## src/rtl/tug_input_stage.sv

```systemverilog
// Tug-of-war input front end: debounced human key pulse plus LFSR-paced CPU opponent.
// Define TUG_CPU_PLAYER_EN to build the CPU player; otherwise cpu_press and lfsr_q are tied to 0.
module tug_input_stage #(
  parameter int unsigned DEBOUNCE_CYCLES = 4,
  parameter int unsigned CPU_PERIOD      = 8
) (
  input  logic       clk,
  input  logic       reset,
  input  logic       key_raw,
  input  logic       cpu_en,
  input  logic [8:0] difficulty,
  input  logic       game_over,
  output logic       human_press,
  output logic       cpu_press,
  output logic [9:0] lfsr_q
);

  typedef enum logic [1:0] {RELEASED, PRESS_WAIT, PRESSED, RELEASE_WAIT} deb_state_t;

  localparam int unsigned CNT_W = (DEBOUNCE_CYCLES > 2) ? $clog2(DEBOUNCE_CYCLES) : 1;
  localparam logic [CNT_W-1:0] CNT_LAST = CNT_W'(DEBOUNCE_CYCLES - 1);

  logic             s1, s2;
  deb_state_t       state, state_next;
  logic [CNT_W-1:0] cnt, cnt_next;
  logic             press_accept;

  // s1/s2 hold the pressed level (inverted key) so the FSM works in positive logic
  always_ff @(posedge clk or negedge reset) begin
    if (!reset) begin
      s1 <= 1'b0;
      s2 <= 1'b0;
    end else begin
      s1 <= ~key_raw;
      s2 <= s1;
    end
  end

  always_comb begin
    state_next   = state;
    cnt_next     = cnt;
    press_accept = 1'b0;
    case (state)
      RELEASED: begin
        if (s2) begin
          state_next = PRESS_WAIT;
          cnt_next   = CNT_W'(1);
        end
      end
      PRESS_WAIT: begin
        if (!s2) begin
          state_next = RELEASED;
          cnt_next   = '0;
        end else if (cnt == CNT_LAST) begin
          state_next   = PRESSED;
          cnt_next     = '0;
          press_accept = 1'b1;
        end else begin
          cnt_next = cnt + CNT_W'(1);
        end
      end
      PRESSED: begin
        if (!s2) begin
          state_next = RELEASE_WAIT;
          cnt_next   = CNT_W'(1);
        end
      end
      RELEASE_WAIT: begin
        if (s2) begin
          state_next = PRESSED;
          cnt_next   = '0;
        end else if (cnt == CNT_LAST) begin
          state_next = RELEASED;
          cnt_next   = '0;
        end else begin
          cnt_next = cnt + CNT_W'(1);
        end
      end
      default: begin
        state_next = RELEASED;
        cnt_next   = '0;
      end
    endcase
  end

  // FSM keeps tracking during game_over; only the pulse is masked
  always_ff @(posedge clk or negedge reset) begin
    if (!reset) begin
      state       <= RELEASED;
      cnt         <= '0;
      human_press <= 1'b0;
    end else begin
      state       <= state_next;
      cnt         <= cnt_next;
      human_press <= press_accept & ~game_over;
    end
  end

`ifdef TUG_CPU_PLAYER_EN
  localparam int unsigned DIV_W = $clog2(CPU_PERIOD);
  localparam logic [DIV_W-1:0] DIV_LAST = DIV_W'(CPU_PERIOD - 1);

  logic [9:0]       lfsr;
  logic [DIV_W-1:0] div;
  logic             tick;

  assign tick   = (div == DIV_LAST);
  assign lfsr_q = lfsr;

  // decision compares against the pre-edge LFSR value
  always_ff @(posedge clk or negedge reset) begin
    if (!reset) begin
      lfsr      <= 10'h3FF;
      div       <= '0;
      cpu_press <= 1'b0;
    end else begin
      lfsr      <= {lfsr[8:0], lfsr[9] ^ lfsr[6]};
      div       <= tick ? '0 : div + DIV_W'(1);
      cpu_press <= tick & cpu_en & ~game_over & ({1'b0, difficulty} > lfsr);
    end
  end
`else
  localparam int unsigned cpu_period_unused = CPU_PERIOD;
  logic cpu_unused;

  assign cpu_unused = ^{cpu_en, difficulty};
  assign cpu_press  = 1'b0;
  assign lfsr_q     = '0;
`endif

endmodule
```

## config.mk

```make
export PLATFORM = ihp-sg13g2
export DESIGN_NAME = tug_input_stage
export DESIGN_NICKNAME = d
export VERILOG_FILES = /design/src/rtl/tug_input_stage.sv
export SDC_FILE = /design/constraint.sdc
export NUM_CORES = 1
export LEC_CHECK = 0
export BUFFER_PORTS_ARGS = -buffer_cell sg13g2_buf_4
export CORE_AREA = 22 22 85 88
export DETAILED_ROUTE_END_ITERATION = 10
export DIE_AREA = 0 0 107 110
export GPL_TIMING_DRIVEN = 0
export PLACE_DENSITY = 0.44
export SYNTH_ARGS = -nofsm -noshare
export SYNTH_HDL_FRONTEND = slang
export SYNTH_SLANG_ARGS = --single-unit
```

## constraint.sdc

```tcl
create_clock -name clk -period 0.8 [get_ports clk]
set_input_delay 0.24 -clock clk [delete_from_list [all_inputs] [get_ports clk]]
set_output_delay 0.24 -clock clk [all_outputs]
set_load 0.01 [all_outputs]
```

==> impl_metrics.csv, run 1 <==
group,metric,value,unit
routing,drt-metal2-wl,454,um
synth,post_syn_area_per_cell,16.9,um2
global_routing,gr-total-overflow,0,
cells_and_area,finish.net_count,66,
synth,yosys_top_cell_by_area,"dfrbpq_1",
die,die_height,110,um
hold_path,whs_endpoint,"s2$_DFF_PN0_",
routing,via_count,187,
critical_path,worstPathArrival,0.69,ns
cells_and_area,most-common-layout-cells,"buf_1, tielo, dfrbpq_1",
sta,clock_skew_after_layout,0.00560,ns
critical_path,critPathLaunchType,"flop",
synth,yosys_warnings,1,
placed_design,placement.setup.worst_slack,0.151,ns
clocking,max-clock-path-buffers,2,
global_routing,grt_first_pass_wirelength,1.42,mm
sta,fmax,1.49,GHz
clocking,cts_setup_buffers,0,
clocking,cts_tree,"done",
sta,maxSlewHeadroom,94.0,%
global_routing,antenna_found_initial,0,
critical_path,worstRegToRegCells,3,
die,pin_count,26,
die,floorplan.tapcells,0,
global_routing,globalRouteTotalUtil,1.31,%
routing,drtIter0Drc,13,
die,fp-row-count,17,
clocking,ctsResizeCount,0,
sta,transition_time_of_the_tightest_slew_check_pin,0.150,ns
power,power_density,1310,nW/um2
synth,synthTopCellsByArea,"dfrbpq_1, buf_1, xor2_1",
sta,fin_crit_sh,84.0,%
sta,rsz0062_at_grt,"false",
critical_path,critPathMaxFanout,4,
sta,final_max_slew_viol_count,0,
sta,report.final.setup_viol,0,
global_routing,vias_in_the_first_global_route,220,
critical_path,critical_path.n_buffers_inverters,0,
critical_path,cp_slowest_cell,"dfrbpq_1",
routing,metal3_length,466,um
die,die-width,107,um
synth,post_synth_instance_area,559,um2
sta,timing.setup.tns,0,ns
global_routing,grt_start_max_net_pins,8,
synth,yosysTopAreaCellShare,61.4,%
synth,synth.yosys.seq_area_share,61.4,%
routing,wl,920,um
sta,hold_violations,0,
run,cap_viol_max_count,0,
cells_and_area,antenna_cells,0,
sta,fanout_violations,0,
clocking,clockRootBuffer,"buf_2",
clocking,clk-insertion-delay-late,0.15,ns
clocking,numCtsBuffers,3,
cells_and_area,layout-area-overhead-vs-synth,29.2,%
routing,drc,0,
critical_path,required,0.82,ns
clocking,clkSinkCount,7,
critical_path,worstSetupPathType,"flop to flop",
critical_path,timing.reg2reg.setup_slack,0.13,ns
routing,antenna_left,0,
cells_and_area,fillerInstances,310,
critical_path,r2r_start,"state[1]$_DFFE_PN0P_",
placed_design,buffer_ports.inserted,4,
clocking,cts_hold_buf,0,
hold_path,holdPathStages,0,
routing,top_layer,"Metal3",
synth,postSynthRegisterBits,7,
critical_path,cp_top_family,"flip-flops",
die,core_area,4040,um2
routing,routed-wl-metal4,0,um
power,leakage,207,nW
critical_path,reg2reg_to,"cnt[1]$_DFFE_PN0P_",
sta,setup_ws,0.128,ns
critical_path,worst_setup_path_end_kind,"flop",
synth,syn-instance-count,33,
die,design.die.area,11800,um2
synth,netlist-cell-type-count,13,
critical_path,timing.critical_path.cells,"xor2_1 -> nand3_1 -> o21ai_1",
hold_path,hold_class,"flop to flop",
hold_path,min_from,"s1$_DFF_PN0_",
clocking,clock_tree.htree_level_count,1,
sta,fin_crit,0.672,ns
cells_and_area,drive_gt1_share,13.7,%
die,starting_utilization_of_the_core_area,13.8,%
routing,drt_first_pass_iters,2,
placed_design,dp_hpwl,794,um
placed_design,place_congestion,0.510,
routing,route.detailed.vias_per_inst,3.67,
routing,wl_per_cell,18.0,um
critical_path,max_stage_delay,0.21,ns
power,power.ir.vdd_worst,2.78,mV
clocking,clkTransAtPathRegs,0.05,ns
status,status,"complete, no violations",
[routing by layer]
| layer | global-route usage [%] | up-vias |
|---|---|---|
| Metal1 | - | 123 |
| Metal2 | 2.33 | 64 |
| Metal3 | 2.83 | 0 |
| Metal4 | 0 | 0 |
| Metal5 | 0 | - |
[power by group]
group          switching, mW  internal, mW  total, mW
registers             0.0499         0.599      0.649
clock network         0.0750        0.0776      0.153
logic                 0.0666        0.0764      0.143
[logic make-up after synthesis]
| family | count (synthesis) | share of synthesized area (%) |
|---|---|---|
| other | 1 | 1.30 |
| AOI/OAI and AO/OA | 3 | 4.87 |
| buffers and inverters | 13 | 16.2 |
| xor gates and xnor gates | 2 | 5.19 |
| and+or+nand+nor | 7 | 11.0 |
| DFF | 7 | 61.4 |
[Yosys cell counts]
cell and instances:
o21ai_1 2, nand2_1 1, a21oi_1 1, and2_1 1
nand2b_1 1, dfrbpq_1 7, xor2_1 2, buf_1 11
nor4_1 1, nor2_1 1, tielo 1, inv_1 2
nand3_1 2
[state kept, by name, summed over array words and instances (netlist names)]
signal,count
s1,1
s2,1
state,2
cnt,2
human_press,1
[cell type report]
class | count | area (um2) | area share (%)
clock buffer | 3 | 27.2 | 3.77
clock inverter | 1 | 5.44 | 0.754
buffer | 11 | 79.8 | 11.1
timing repair buffer | 4 | 58.1 | 8.04
sequential | 7 | 343 | 47.5
multi-input combinational | 12 | 118 | 16.3
inverter | 2 | 10.9 | 1.51
tie | 11 | 79.8 | 11.1
[how the worst max path moves through the flow]
stage                                    start                  to  slack, ns  depth (start not counted)
after global routing      state[1]$_DFFE_PN0P_  cnt[1]$_DFFE_PN0P_       0.06                          3
after CTS                 state[1]$_DFFE_PN0P_  cnt[1]$_DFFE_PN0P_       0.13                          3
after floorplan           state[1]$_DFFE_PN0P_  cnt[1]$_DFFE_PN0P_       0.20                          3
final                     state[1]$_DFFE_PN0P_  cnt[1]$_DFFE_PN0P_       0.13                          3
after global placement    state[1]$_DFFE_PN0P_  cnt[1]$_DFFE_PN0P_       0.16                          3
after detailed placement  state[1]$_DFFE_PN0P_  cnt[1]$_DFFE_PN0P_       0.15                          3
[through the flow]
step	instances	util [%]	hold slack, ns	total power, mW	area, um2
after detailed placement	47	17.1	0.184	0.797	689
after global routing	51	17.9	0.192	1.00	722
after floorplan	43	-	0.184	0.758	631
final	51	17.9	0.197	0.945	722
after global placement	47	17.1	0.186	0.789	689
after CTS	51	17.9	0.198	0.951	722
No activity file was read; power rests on OpenSTA's default activity.
==> run 2, diff against run 1 <==
ABC_AREA = 1   (was unset)
==> run 2 against run 1 <==
Die area is the same; register-to-register slack barely moved; sequential share of layout area shrank 2.2 points; routed wire length up 12%; worst hold slack improved by 0.0019 ns; critical path type unchanged; largest cell class unchanged.
==> impl_metrics.csv, run 2 <==
group,metric,value,unit
cells_and_area,most-common-layout-cells,"buf_1, tielo, dfrbpq_1",
sta,fin_crit,0.663,ns
synth,synth.yosys.seq_area_share,57.8,%
synth,dominantRegCellSynth,"dfrbpq_1",
routing,antenna_left,0,
synth,syn-instance-count,36,
power,power_density,1280,nW/um2
routing,drtIter0Drc,17,
cells_and_area,fin_cells,54,
clocking,clockRootBuffer,"buf_2",
critical_path,worstSetupPathType,"flop to flop",
global_routing,grt_first_pass_wirelength,1.58,mm
status,status,"complete, no violations",
die,pin_count,26,
die,design.die.area,11800,um2
clocking,clkSinkCount,7,
die,starting_utilization_of_the_core_area,14.7,%
power,power_total,972,uW
routing,drt_first_pass_iters,3,
cells_and_area,reg_top3,"cnt: 2 flops, state: 2 flops",
sta,rsz0062_at_grt,"false",
sta,hold_violations,0,
placed_design,cell_count_post_placement,50,
routing,wl,1.03,mm
sta,final_max_slew_viol_count,0,
hold_path,hold_class,"flop to flop",
clocking,clk-insertion-delay-late,0.15,ns
clocking,clock_tree.htree_level_count,1,
cells_and_area,antenna_cells,0,
routing,routed-wl-metal4,0,um
routing,top_layer,"Metal3",
run,cap_viol_max_count,0,
global_routing,antenna_found_initial,0,
sta,fmax,1.51,GHz
critical_path,worstPathArrival,0.68,ns
sta,worst_hold_slack,0.199,ns
critical_path,worst_setup_path_end_kind,"flop",
die,floorplan.tapcells,0,
clocking,cts_hold_buf,0,
clocking,numCtsBuffers,3,
sta,setup_ws,0.137,ns
sta,fin_crit_sh,82.9,%
power,power.ir.vdd_worst,2.01,mV
cells_and_area,drive_gt1_share,16.7,%
clocking,max-clock-path-buffers,2,
die,die_height,110,um
hold_path,min_from,"s1$_DFF_PN0_",
routing,drc,0,
die,fp-row-count,17,
die,die-width,107,um
hold_path,whs_endpoint,"s2$_DFF_PN0_",
critical_path,critPathLaunchType,"flop",
synth,yosysTopAreaCellShare,57.8,%
synth,yosys_warnings,1,
synth,synthTopCellsByArea,"dfrbpq_1, buf_1, nand3_1",
cells_and_area,layout-area-overhead-vs-synth,27.5,%
die,core_area,4040,um2
sta,clock_skew_after_layout,0.00138,ns
critical_path,worstRegToRegCells,2,
sta,transition_time_of_the_tightest_slew_check_pin,0.175,ns
routing,drt-metal2-wl,423,um
global_routing,vias_in_the_first_global_route,247,
sta,report.final.setup_viol,0,
clocking,clkTransAtPathRegs,0.05,ns
sta,fanout_violations,0,
global_routing,gr-total-overflow,0,
routing,route.detailed.vias_per_inst,4.02,
placed_design,place_congestion,0.536,
clocking,cts_tree,"done",
critical_path,max_stage_delay,0.22,ns
placed_design,buffer_ports.inserted,4,
critical_path,timing.critical_path.from,"cnt[0]$_DFFE_PN0P_",
routing,via_count,217,
placed_design,dp_hpwl,857,um
critical_path,cp_slowest_cell,"dfrbpq_1",
critical_path,critPathMaxFanout,5,
clocking,cts_setup_buffers,0,
critical_path,reg2reg_to,"state[1]$_DFFE_PN0P_",
synth,netlist-cell-type-count,14,
sta,timing.setup.tns,0,ns
synth,post_syn_area_per_cell,16.5,um2
placed_design,placement.setup.worst_slack,0.154,ns
power,leakage,206,nW
critical_path,r2r_start,"cnt[0]$_DFFE_PN0P_",
synth,synth_commonest_cells,"buf_1, dfrbpq_1, inv_1, nand3_1",
critical_path,timing.critical_path.cells,"nand3_1 -> o21ai_1",
clocking,ctsResizeCount,0,
synth,yosys.cell_count.top_type,"buf_1",
global_routing,globalRouteTotalUtil,1.37,%
synth,postSynthRegisterBits,7,
cells_and_area,finish.net_count,69,
hold_path,holdPathStages,0,
critical_path,required,0.82,ns
routing,wl_per_cell,19.0,um
synth,yosys_top_cell_by_area,"dfrbpq_1",
critical_path,timing.reg2reg.setup_slack,0.14,ns
global_routing,grt_start_max_net_pins,8,
routing,metal3_length,602,um
synth,post_synth_instance_area,593,um2
sta,maxSlewHeadroom,93.0,%
[run 2: changes by cell type after synthesis]
cell	change
nor2b_1	+1
xnor2_1	+1
nand2_1	+1
and2_1	-1
nor4_1	-1
or2_2	+1
inv_1	+1
a21oi_1	+1
nor4_2	+1
nand3_1	+1
nand2b_1	-1
xor2_1	-1
o21ai_1	-1
[run 2: metal layers]
layer | global-route usage [%] | vias to the layer above
Metal1 | - | 132
Metal5 | 0 | -
Metal4 | 0 | 0
Metal3 | 2.96 | 0
Metal2 | 2.45 | 85
[run 2: metrics by stage]
stage / instance area [um2] / util, %
detailed placement: 724 / 17.9
global placement: 724 / 17.9
global route: 757 / 18.7
floorplan: 666 / -
finish: 757 / 18.7
CTS: 757 / 18.7
[run 2: power by group]
part | total (mW) | switching, mW | internal [mW]
Sequential | 0.650 | 0.0511 | 0.599
Combinational | 0.163 | 0.0824 | 0.0802
Clock | 0.159 | 0.0812 | 0.0777
[run 2: worst max path at each step]
stage | end | slack (ns) | depth (start not counted)
after floorplan | human_press$_DFF_PN0_ | 0.23 | 2
after global placement | state[1]$_DFFE_PN0P_ | 0.15 | 2
after detailed placement | state[1]$_DFFE_PN0P_ | 0.15 | 2
after CTS | state[1]$_DFFE_PN0P_ | 0.13 | 2
after global routing | state[1]$_DFFE_PN0P_ | 0.06 | 2
final | state[1]$_DFFE_PN0P_ | 0.14 | 2
[run 2: logic make-up (layout without fill, tap and decap cells)]
kind of cell	after synthesis	in the layout	synth area share (%)
AOI/OAI and AO/OA	3	3	4.59
xor gates and xnor gates	2	2	4.89
buffers and inverters	14	22	16.2
DFF	7	7	57.8
other	1	11	1.22
and+or+nand+nor	9	9	15.3
[run 2: final cells by class]
class	instances	area, um2
fillers	299	3280
flip-flops and latches	7	343
multi-input cells	14	147
plain buffers	11	79.8
tie cells	11	79.8
repair buffers	4	58.1
clock buffers	3	27.2
inverters	3	16.3
clock inverters	1	5.44
[run 2: worst max-delay path, delay by kind of cell (launching register included)]
kind	cells	cell delay (ns)
AND/OR/NAND/NOR	1	0.19
flip-flops	1	0.22
AO/OA/AOI/OAI	1	0.13
